==> src/rtl/uart_tx_queue.sv <==
// uart_tx_queue
//   Byte queue and send sequencer that sits between the keyboard path
//   (ScanCodeToAscii output) and async_transmitter. Incoming ASCII bytes are
//   buffered in a circular FIFO, so keystrokes that arrive while the
//   transmitter is busy are not lost. Each byte produces exactly one txStart
//   pulse, and the sequencer never starts a frame while the transmitter
//   reports busy.
//
// Ports
//   clk        system clock (100 MHz domain)
//   rst        asynchronous, active-high reset; clears all state at once
//   dataValid  one-cycle strobe: data holds a byte to queue
//   data       ASCII byte to queue
//   txBusy     TxD_busy from async_transmitter
//   txStart    registered one-cycle start pulse to async_transmitter
//   txData     byte for async_transmitter; held until the next pop
//   count      number of bytes currently queued (0..DEPTH)
//   full       count == DEPTH (registered)
//   overflow   sticky flag: a byte was dropped because the FIFO was full
//
// Parameters
//   DEPTH         FIFO entries; power of 2, >= 2
//   BUSY_TIMEOUT  cycles to wait for txBusy to rise after txStart; >= 2

module uart_tx_queue #(
  parameter int DEPTH        = 16,
  parameter int BUSY_TIMEOUT = 8
) (
  input  logic                   clk,
  input  logic                   rst,
  input  logic                   dataValid,
  input  logic [7:0]             data,
  input  logic                   txBusy,
  output logic                   txStart,
  output logic [7:0]             txData,
  output logic [$clog2(DEPTH):0] count,
  output logic                   full,
  output logic                   overflow
);

  localparam int AW = $clog2(DEPTH);
  localparam int TW = $clog2(BUSY_TIMEOUT);

  localparam logic [AW:0]   DEPTH_CNT = (AW + 1)'(DEPTH);
  localparam logic [TW-1:0] TIMER_END = TW'(BUSY_TIMEOUT - 1);

  typedef enum logic [1:0] {
    IDLE,
    START,
    WAIT_BUSY,
    WAIT_DONE
  } state_t;

  state_t        state;
  logic [7:0]    mem [DEPTH];
  logic [AW-1:0] wptr;
  logic [AW-1:0] rptr;
  logic [TW-1:0] timer;
  logic          push;
  logic          pop;
  logic [AW:0]   count_next;

  // A push is decided on the registered full flag only, so a byte offered
  // while full is dropped even if a pop frees a slot on the same edge.
  assign push = dataValid && !full;

  // The only place a byte leaves the FIFO is the IDLE->START transition,
  // and that transition is blocked while the transmitter reports busy.
  assign pop = (state == IDLE) && (count != '0) && !txBusy;

  // Next occupancy; push and pop together leave it unchanged. push is
  // impossible at DEPTH and pop impossible at 0, so this cannot wrap.
  always_comb begin
    count_next = count;
    case ({push, pop})
      2'b10:   count_next = count + 1'b1;
      2'b01:   count_next = count - 1'b1;
      default: count_next = count;
    endcase
  end

  // Storage array. It is deliberately not reset: after reset both pointers
  // and count are zero, so stale entries can never be read.
  always_ff @(posedge clk) begin
    if (push) begin
      mem[wptr] <= data;
    end
  end

  // Write side and occupancy flags. full is registered from the next
  // count so that it lines up exactly with count; overflow is sticky
  // until reset.
  always_ff @(posedge clk or posedge rst) begin
    if (rst) begin
      wptr     <= '0;
      count    <= '0;
      full     <= 1'b0;
      overflow <= 1'b0;
    end else begin
      if (push) begin
        wptr <= wptr + 1'b1;
      end
      count <= count_next;
      full  <= (count_next == DEPTH_CNT);
      if (dataValid && full) begin
        overflow <= 1'b1;
      end
    end
  end

  // Send sequencer. txData is loaded on the pop so it is already stable
  // while txStart is high. WAIT_BUSY gives the transmitter BUSY_TIMEOUT
  // cycles to acknowledge; if it never does, the byte is treated as sent
  // so a missing or stuck transmitter cannot stall the queue.
  always_ff @(posedge clk or posedge rst) begin
    if (rst) begin
      state   <= IDLE;
      rptr    <= '0;
      txStart <= 1'b0;
      txData  <= 8'h00;
      timer   <= '0;
    end else begin
      case (state)
        IDLE: begin
          txStart <= 1'b0;
          if (pop) begin
            txData  <= mem[rptr];
            rptr    <= rptr + 1'b1;
            txStart <= 1'b1;
            state   <= START;
          end
        end
        START: begin
          txStart <= 1'b0;
          timer   <= '0;
          state   <= WAIT_BUSY;
        end
        WAIT_BUSY: begin
          txStart <= 1'b0;
          if (txBusy) begin
            state <= WAIT_DONE;
          end else if (timer == TIMER_END) begin
            state <= IDLE;
          end else begin
            timer <= timer + 1'b1;
          end
        end
        WAIT_DONE: begin
          txStart <= 1'b0;
          if (!txBusy) begin
            state <= IDLE;
          end
        end
        default: begin
          txStart <= 1'b0;
          state   <= IDLE;
        end
      endcase
    end
  end

endmodule

==> config.mk <==
export PLATFORM = asap7
export DESIGN_NAME = uart_tx_queue
export DESIGN_NICKNAME = d
export VERILOG_FILES = /design/src/rtl/uart_tx_queue.sv
export SDC_FILE = /design/constraint.sdc
export NUM_CORES = 1
export LEC_CHECK = 0
export BUFFER_PORTS_ARGS = -buffer_cell BUFx2_ASAP7_75t_R
export CAP_MARGIN = 10
export CORE_MARGIN = 1
export CORE_UTILIZATION = 50
export CORNER = WC
export DETAILED_ROUTE_END_ITERATION = 7
export GPL_TIMING_DRIVEN = 0
export PLACE_DENSITY = 0.68
export SYNTH_ARGS = -nofsm -noshare
export SYNTH_HDL_FRONTEND = slang
export SYNTH_SLANG_ARGS = --single-unit
==> constraint.sdc <==
# times in ps, capacitances in fF
create_clock -name clk -period 570 [get_ports clk]
set_input_delay 57 -clock clk [delete_from_list [all_inputs] [get_ports clk]]
set_output_delay 57 -clock clk [all_outputs]
set_load 1 [all_outputs]
==> metrics.csv, run 1 <==
stage,metric,value,unit
outcome,status,"complete, no violations",
sta,min_period,552,ps
setup_path,critical_path_arrival,651,ps
clock_network,htreeDepth,4,
clock_network,cts_tree,done,
setup_path,critPathKind,flop to flop,
routing,wl_m3,1200,um
floorplan,die_h,16.8,um
clock_network,clk_latency,128,ps
floorplan,initial_core_util,0.509,
floorplan,io_pins,28,
logic_synthesis,synth_most_common_cell,DFFHQNx1,
logic_synthesis,synth_area,109,um^2
sta,slew_viol_final,0,
logic_synthesis,yosysWarnings,1,
sta,worstMarginPinSlew,131,ps
setup_path,crit_path_cell_trace,AND5x1 -> OR4x1 -> NOR2x2 -> FAx1 -> INVx1 -> FAx1 -> XNOR2x2 -> NOR3x1 -> OA21x2 -> OA221x2,
cells_and_area,nNetsFinal,960,
routing,drt-m2-wl,1030,um
logic_synthesis,async_flop_share,0.185,
cells_and_area,antenna_cells,0,
power_and_ir_drop,ir_drop,3.34,mV
global_routing,grt_max_degree,17,
cells_and_area,fin_util,0.573,
clock_network,path_clk_slew,25,ps
routing,wl_per_cell,2.33,um
floorplan,core,215,um^2
logic_synthesis,synth_flop_cell,DFFHQNx1,
logic_synthesis,avgSynthCellArea,0.129,um^2
setup_path,path_max_fanout,2,
sta,rsz0062_at_grt,yes,
setup_path,cp-start-kind,flop,
sta,setup-violations-final,0,
setup_path,r2r_cells,10,
routing,drtIter0Drc,184,
logic_synthesis,ys_top_cells_by_area,"DFFHQNx1, NAND2x1, DFFASRHQNx1",
cells_and_area,final_area,123,um^2
global_routing,grt.overflow.total,0,
logic_synthesis,yosys.area.top_type_share,0.341,
placed_design,io_buffers,27,
routing,detail_route.first_pass.iterations,4,
logic_synthesis,synth_cells,848,
logic_synthesis,synth.distinct_cells,32,
power_and_ir_drop,total_power,1530,uW
sta,final-hold-violation-count,0,
routing,drc,0,
clock_network,cts_sinks,157,
clock_network,cts_root_buffer,BUFx4,
floorplan,die_w,16.8,um
logic_synthesis,synth_commonest_cells,"DFFHQNx1, NAND2x1, INVx1",
routing,drtAntennaViolNets,0,
setup_path,r2r_setup_slack,18,ps
setup_path,cp_slowest_cell,DFFASRHQNx1,
cells_and_area,drive_gt1_frac,0.326,
routing,wl_m4,239,um
floorplan,die_area,282,um^2
placed_design,dp_hpwl,1740,um
power_and_ir_drop,leakage,1.29,uW
logic_synthesis,yosysSeqAreaShare,0.442,
hold_path,hold_path.class,input pin to asynchronous set/reset pin,
routing,vias,7802,
job,cap_violations,0,
setup_path,worstSetupEndpointType,flop,
routing,totalWireLength,2490,um
setup_path,cp-startpoint,count[0],
global_routing,first_global_vias,6787,
setup_path,crit_top_cell,FAx1,
routing,vias_per_cell,7.32,
setup_path,worstPathRequired,670,ps
placed_design,globalplace.congestion,0.592,
sta,fin_tns_setup,0,ps
power_and_ir_drop,p_per_area,12400,nW/um^2
sta,fmax,1810,MHz
global_routing,grt_pass1_wl,3760,um
logic_synthesis,ys_ff_latch,157,
cells_and_area,area_growth,12.7,%
global_routing,grt.total_usage,0.108,
setup_path,critPathMaxStageDelay,89,ps
clock_network,numCtsBuffers,17,
sta,skew,8.64,ps
placed_design,placed_area,116,um^2
setup_path,r2r-end,full,
setup_path,r2r-start,count[0],
clock_network,clock_path_buffers,2,
logic_synthesis,yosysTopAreaCell,DFFHQNx1,
sta,slew_headroom,0.591,
sta,period_share,0.968,
floorplan,num_rows,54,
## cell type report
cell class	instances	area, um^2
well taps	108	3.15
fillers	1160	91.7
clock buffers	22	4.77
inverters	96	4.23
flip-flops and latches	157	48.3
multi-input cells	527	51.2
repair buffers	53	4.01
tie cells	29	1.27
plain buffers	65	5.18
clock inverters	9	1.05
## cell usage in the layout (no fill, tap or decap), types with 32 or more instances in the layout
cell | Yosys | final
NAND2x1 | 126 | 126
OR3x1 | 32 | 32
OA21x2 | 74 | 74
AO21x1 | 94 | 94
BUFx2 | 39 | 90
DFFHQNx1 | 128 | 128
OA211x2 | 64 | 64
NOR2x1 | 70 | 69
INVx1 | 95 | 94
## critical path: cells and delay by family (launching register included)
family	cells	cell delay (ps)
AO/OA/AOI/OAI	2	68
XOR/XNOR	1	72
adder cells (fa/ha/maj)	2	95
buffers and inverters	1	37
flip-flops	1	89
AND/OR/NAND/NOR	4	162
## what timing repair did
| item | in CTS | in global routing |
|---|---|---|
| setup buffers | 10 | 1 |
| endpoints found under the hold margin | 66 | 0 |
| hold buffers | 14 | 0 |
| pin swaps | 5 | 7 |
| resized for setup | 0 | 0 |
| setup endpoints to repair | 4 | 2 |
## kinds of logic after synthesis
kind of cell / after synthesis / synth area share
AOI/OAI and AO/OA: 244 / 0.228
xor gates and xnor gates: 10 / 0.0149
adders and majority gates: 2 / 0.00373
buffers and inverters: 163 / 0.0896
DFF: 157 / 0.442
other: 1 / 0.000400
and+or+nand+nor: 271 / 0.222
## metrics by stage
stage / instances / worst slack [ps] / hold WS, ps
2_1_floorplan: 876 / -37.4 / 66.9
3_3_place_gp: 1011 / -75.6 / 96.3
3_5_place_dp: 1012 / -73.8 / 90.7
4_1_cts: 1066 / 8.33 / 4.93
5_1_grt: 1066 / -4.66 / 3.09
6_report: 1066 / 18.3 / 4.06
## report_power, final
group / internal (uW) / switching [uW] / total [uW]
registers: 489 / 86.2 / 576
logic: 378 / 323 / 702
clock network: 145 / 104 / 249
total: 1010 / 513 / 1530
## registers in the layout (all words and copies together), names as in the netlist
name,cells
full,1
overflow,1
count,5
txData,8
state,2
mem,128
rptr,4
timer,3
txStart,1
wptr,4
## layer usage
metal  GRT usage  share of wire
M5        0.0158         0.0080
M7             0              0
M6             0              0
M2         0.272           0.41
M3         0.213           0.48
M4        0.0254          0.096
## worst max path at each step
stage,to
2_1_floorplan,full
3_3_place_gp,full
3_5_place_dp,full
4_1_cts,full
5_1_grt,full
6_report,full
Power figures use the tool's default switching activity.
==> run 2: changes to the inputs <==
Settings changed: CORE_ASPECT_RATIO set to 2, PLACE_DENSITY 0.68 to unset, PLACE_DENSITY_LB_ADDON set to 0.15.
==> run 2 against run 1 <==
Effect of this change: design area grew 0.96%; non-clock buffer count grew 2; count of clock-buffer cells in the layout grew 4; worst hold slack gained 5.9 ps; critical path depth is the same.
==> metrics.csv, run 2 (synthesized netlist as in run 1, its figures left out) <==
stage,metric,value,unit
outcome,status,"complete, no violations",
floorplan,initial_core_util,0.505,
floorplan,num_rows,77,
global_routing,first_global_vias,6886,
sta,min_period,566,ps
setup_path,r2r_setup_slack,4,ps
sta,final-hold-violation-count,0,
cells_and_area,area_growth,13.8,%
clock_network,numCtsBuffers,17,
cells_and_area,largest_register,mem,
floorplan,io_pins,28,
cells_and_area,antenna_cells,0,
routing,drtIter0Drc,183,
floorplan,die_w,12.5,um
setup_path,crit_top_cell,FAx1,
clock_network,htreeDepth,4,
setup_path,crit_path_cell_trace,AND5x1 -> OR4x1 -> NOR2x2 -> FAx1 -> INVx1 -> FAx1 -> XNOR2x2 -> AND3x1 -> OA21x2 -> OA221x2,
routing,totalWireLength,2650,um
setup_path,cp_top_family,simple AND/OR/NAND/NOR gates,
placed_design,globalplace.congestion,0.609,
floorplan,die_h,22.9,um
clock_network,cts_sinks,157,
sta,fmax,1770,MHz
placed_design,dp_slack,-95.3,ps
hold_path,whs_path_depth,3,
setup_path,worstPathRequired,686,ps
routing,wl_per_cell,2.38,um
setup_path,worstSetupEndpointType,flop,
setup_path,cp_slowest_cell,DFFASRHQNx1,
cells_and_area,nNetsFinal,962,
setup_path,cp-start-kind,flop,
sta,period_share,0.994,
clock_network,cts_tree,done,
routing,wl_m3,1560,um
setup_path,r2r-end,full,
power_and_ir_drop,leakage,1.29,uW
sta,skew,7.48,ps
setup_path,r2r_cells,10,
hold_path,hp-start,data[5],
sta,worst_slack,3.59,ps
cells_and_area,drive_gt1_frac,0.330,
global_routing,grt_pass1_wl,3890,um
routing,drc,0,
setup_path,cp.buffers_inverters,1,
cells_and_area,final_common_cell,DFFHQNx1,
placed_design,dp_hpwl,1970,um
clock_network,clk_latency,128,ps
sta,slew_headroom,0.512,
clock_network,path_clk_slew,24,ps
routing,vias,7632,
power_and_ir_drop,p_per_area,12300,nW/um^2
cells_and_area,largest_register_ff_count,128,
job,cap_violations,0,
sta,rsz0062_at_grt,yes,
setup_path,critPathKind,flop to flop,
routing,drt-m2-wl,877,um
setup_path,critPathMaxStageDelay,91,ps
power_and_ir_drop,p_sw_frac,0.337,
setup_path,path_max_fanout,2,
power_and_ir_drop,netSwitchingPower,515,uW
routing,detail_route.first_pass.iterations,4,
power_and_ir_drop,ir_drop,4.53,mV
global_routing,grt_max_degree,17,
floorplan,die_area,285,um^2
placed_design,placed_area,117,um^2
hold_path,holdPathEnd,mem[2][5],
sta,worstMarginPinSlew,156,ps
power_and_ir_drop,power_frac_seq,0.378,
cells_and_area,final_cell_mix,"DFFHQNx1, NAND2x1, BUFx2, AO21x1, INVx1",
setup_path,critical_path_arrival,682,ps
routing,wl_m4,151,um
setup_path,r2r-start,count[2],
routing,drtAntennaViolNets,0,
setup_path,cp.depth,10,
clock_network,cts_root_buffer,BUFx4,
power_and_ir_drop,pwr-share-comb,0.464,
power_and_ir_drop,power_frac_clock,0.157,
clock_network,clock_path_buffers,2,
global_routing,grt.overflow.total,0,
placed_design,io_buffers,27,
cells_and_area,final_area,124,um^2
sta,setup-violations-final,0,
power_and_ir_drop,internal_power,1010,uW
sta,fin_tns_setup,0,ps
sta,slew_viol_final,0,
floorplan,core,217,um^2
cells_and_area,largest_registers,"mem (128), txData (8), count (5)",
global_routing,grt.total_usage,0.115,
hold_path,hold_path.class,input pin to flop,
routing,vias_per_cell,6.84,
run 2: worst max-delay path by stage:
stage,from,end,slack (ps)
2_1_floorplan,count[3],full,-37
3_5_place_dp,count[3],full,-95
6_report,count[2],full,4
5_1_grt,count[1],full,-13
3_3_place_gp,count[3],full,-95
4_1_cts,count[1],full,-11
run 2: cell type report:
cell class / instances / area (um^2)
inverters: 96 / 4.26
well taps: 154 / 4.49
clock inverters: 6 / 0.525
flip-flops and latches: 157 / 48.3
repair buffers: 55 / 4.18
plain buffers: 65 / 5.18
multi-input cells: 527 / 51.2
tie cells: 29 / 1.27
clock buffers: 26 / 4.93
fillers: 1251 / 92.3
run 2: per-layer routing:
metal	global-route usage	share of wire	vias up
M1	-	-	2966
M4	0.0207	0.057	47
M6	0	0	2
M7	0	0	-
M2	0.221	0.33	4309
M5	0.0309	0.023	2
M3	0.279	0.59	306
run 2: through the flow:
stage	utilization	std cells	power (uW)	hold WS, ps
global route	0.574	1115	1570	3.05
global placement	0.540	1057	1280	96.0
finish	0.574	1115	1530	9.97
CTS	0.574	1115	1530	3.03
floorplan	-	876	1170	66.9
detailed placement	0.542	1058	1280	87.0
run 2: what timing repair did:
item,CTS,global route
gates resized for setup,2,0
setup buffers,10,0
pin swaps,6,6
hold buffers,16,1
endpoints found under the setup margin,4,2
endpoints found under the hold margin,64,1
run 2: power groups by stage:
| stage | Clock [uW] | Sequential (uW) | Combinational [uW] |
|---|---|---|---|
| 2_1_floorplan | 0 | 577 | 591 |
| 3_3_place_gp | 0 | 589 | 691 |
| 3_5_place_dp | 0 | 589 | 694 |
| 4_1_cts | 242 | 578 | 708 |
| 5_1_grt | 250 | 585 | 739 |
| 6_report | 240 | 577 | 709 |
run 2: worst min-delay path: cells and delay by family:
kind / cells / cell delay, ps
buffers and inverters: 2 / 63
AOI/OAI and AO/OA: 1 / 37
==> run 3: changes to the inputs <==
Settings changed: CORE_UTILIZATION 50 to 40, RECOVER_POWER set to 50.
==> run 3 against run 2 <==
Effect of this change: register-to-register slack got worse by 15 ps; clock power increased by 20%; combinational power about the same; non-clock buffer count decreased by 7; critical path type unchanged; worst hold slack got worse by 4.4 ps; the flow now finishes with violations (setup timing); die area increased by 22%; flip-flop and latch count unchanged; routed wire length increased by 6.9%.
==> metrics.csv, run 3 (synthesized netlist as in run 1, its figures left out) <==
stage,metric,value,unit
power_and_ir_drop,pwr-share-comb,0.449,
clock_network,cts_root_buffer,BUFx8,
setup_path,critPathKind,flop to flop,
floorplan,num_rows,86,
sta,worst_slack,-11.3,ps
sta,worstMarginPinSlew,158,ps
cells_and_area,antenna_cells,0,
placed_design,placed_area,118,um^2
power_and_ir_drop,p_per_area,12600,nW/um^2
cells_and_area,area_growth,14.6,%
clock_network,htreeDepth,4,
cells_and_area,final_area,125,um^2
cells_and_area,largest_register_ff_count,128,
power_and_ir_drop,internal_power,1050,uW
power_and_ir_drop,p_sw_frac,0.335,
power_and_ir_drop,netSwitchingPower,528,uW
floorplan,die_h,25.4,um
placed_design,dp_hpwl,2110,um
sta,min_period,581,ps
power_and_ir_drop,ir_drop,3.54,mV
sta,setup-violations-final,2,
setup_path,worstSetupEndpointType,flop,
clock_network,path_clk_slew,19,ps
power_and_ir_drop,leakage,1.30,uW
sta,timing.hold.ws,5.52,ps
routing,drtIter0Drc,152,
setup_path,path_max_fanout,4,
cells_and_area,final_cell_mix,"DFFHQNx1, NAND2x1, BUFx2, INVx1, AO21x1",
floorplan,initial_core_util,0.404,
routing,wl_per_cell,2.52,um
setup_path,worstPathRequired,649,ps
sta,slew_headroom,0.507,
job,cap_violations,0,
cells_and_area,drive_gt1_frac,0.321,
global_routing,grt_max_degree,19,
sta,period_share,1.02,
sta,fmax,1720,MHz
cells_and_area,nNetsFinal,955,
cells_and_area,largest_registers,"mem (128), txData (8), count (5)",
cells_and_area,largest_register,mem,
sta,skew,11.1,ps
routing,drc,0,
sta,slew_viol_final,0,
sta,final-hold-violation-count,0,
global_routing,grt.overflow.total,0,
routing,drtAntennaViolNets,0,
floorplan,io_pins,28,
clock_network,clock_path_buffers,2,
power_and_ir_drop,power_frac_seq,0.368,
global_routing,grt_pass1_wl,4110,um
clock_network,clk_latency,118,ps
routing,totalWireLength,2840,um
floorplan,core,271,um^2
outcome,status,"complete, but fails checks",
routing,vias_per_cell,6.82,
sta,rsz0062_at_grt,yes,
clock_network,post_cts_resized,0,
outcome,violations,setup timing,
clock_network,cts_tree,done,
power_and_ir_drop,power_frac_clock,0.183,
floorplan,die_w,13.7,um
cells_and_area,final_common_cell,DFFHQNx1,
placed_design,io_buffers,27,
global_routing,first_global_vias,6947,
clock_network,cts_sinks,157,
clock_network,numCtsBuffers,17,
floorplan,die_area,348,um^2
hold_path,hold_path.class,input pin to flop,
placed_design,globalplace.congestion,0.611,
global_routing,grt.total_usage,0.100,
routing,vias,7667,
setup_path,critical_path_arrival,660,ps
setup_path,cp-start-kind,flop,
routing,detail_route.first_pass.iterations,4,
==> run 3: final timing paths <==
kind / cells after the start / endpoint / slack [ps] / startpoint
min: 3 / overflow / 6 / dataValid
min reg2reg: 1 / timer[1] / 91 / timer[2]
max reg2reg: 11 / full / -11 / count[2]
min in group asynchronous: 4 / txData[7] / 34 / rst
max: 11 / full / -11 / count[2]
max in group asynchronous: 5 / wptr[1] / 378 / rst
==> run 3: final cells by class <==
type                            count  area (um^2)
Clock buffer                       25         6.24
Fill cell                        1461          145
Tap cell                          172         5.02
Sequential cell                   157         48.3
Multi-Input combinational cell    527         51.2
Inverter                           96         4.21
Timing Repair Buffer               47         3.43
Clock inverter                      6        0.437
Tie cell                           29         1.27
Buffer                             66         5.19
==> run 3: routing by layer <==
metal | routed length, um | vias to the layer above | track usage | share of wire
M7 | 0 | - | 0 | 0
M6 | 0 | 0 | 0 | 0
M5 | 105 | 0 | 0.0357 | 0.037
M4 | 120 | 47 | 0.0207 | 0.042
M3 | 1650 | 268 | 0.242 | 0.58
M2 | 961 | 4401 | 0.182 | 0.34
M1 | - | 2951 | - | -
==> run 3: through the flow <==
step | std cells | util | setup slack (ps) | power (uW) | setup TNS (ps)
global route | 1125 | 0.463 | -37.1 | 1630 | -67.3
detailed placement | 1076 | 0.435 | -91.4 | 1290 | -237
finish | 1125 | 0.463 | -11.3 | 1580 | -16.0
floorplan | 876 | - | -37.4 | 1170 | -44.0
CTS | 1123 | 0.463 | -18.1 | 1580 | -29.7
global placement | 1075 | 0.434 | -90.6 | 1290 | -235
==> run 3: power groups by stage <==
stage	combinational [uW]	sequential [uW]	clock, uW
floorplan	591	577	0
global placement	698	589	0
detailed placement	701	589	0
CTS	708	582	291
global route	739	589	299
finish	708	581	288
==> run 3: what timing repair did <==
item,in CTS,in global routing
setup endpoints to repair,4,2
pin swaps,7,1
setup buffers,6,1
hold endpoints to repair,41,1
hold buffers,11,1
==> run 3: worst max-delay path: stages (launching register included) <==
cell	delay (ps)
DFFASRHQNx1	100
AND5x1	71
OR4x1	37
BUFx6f	29
NOR2x2	17
FAx1	40
INVx1	37
FAx1	52
XNOR2x2	71
NOR3x1	21
OA21x2	36
OA221x2	31
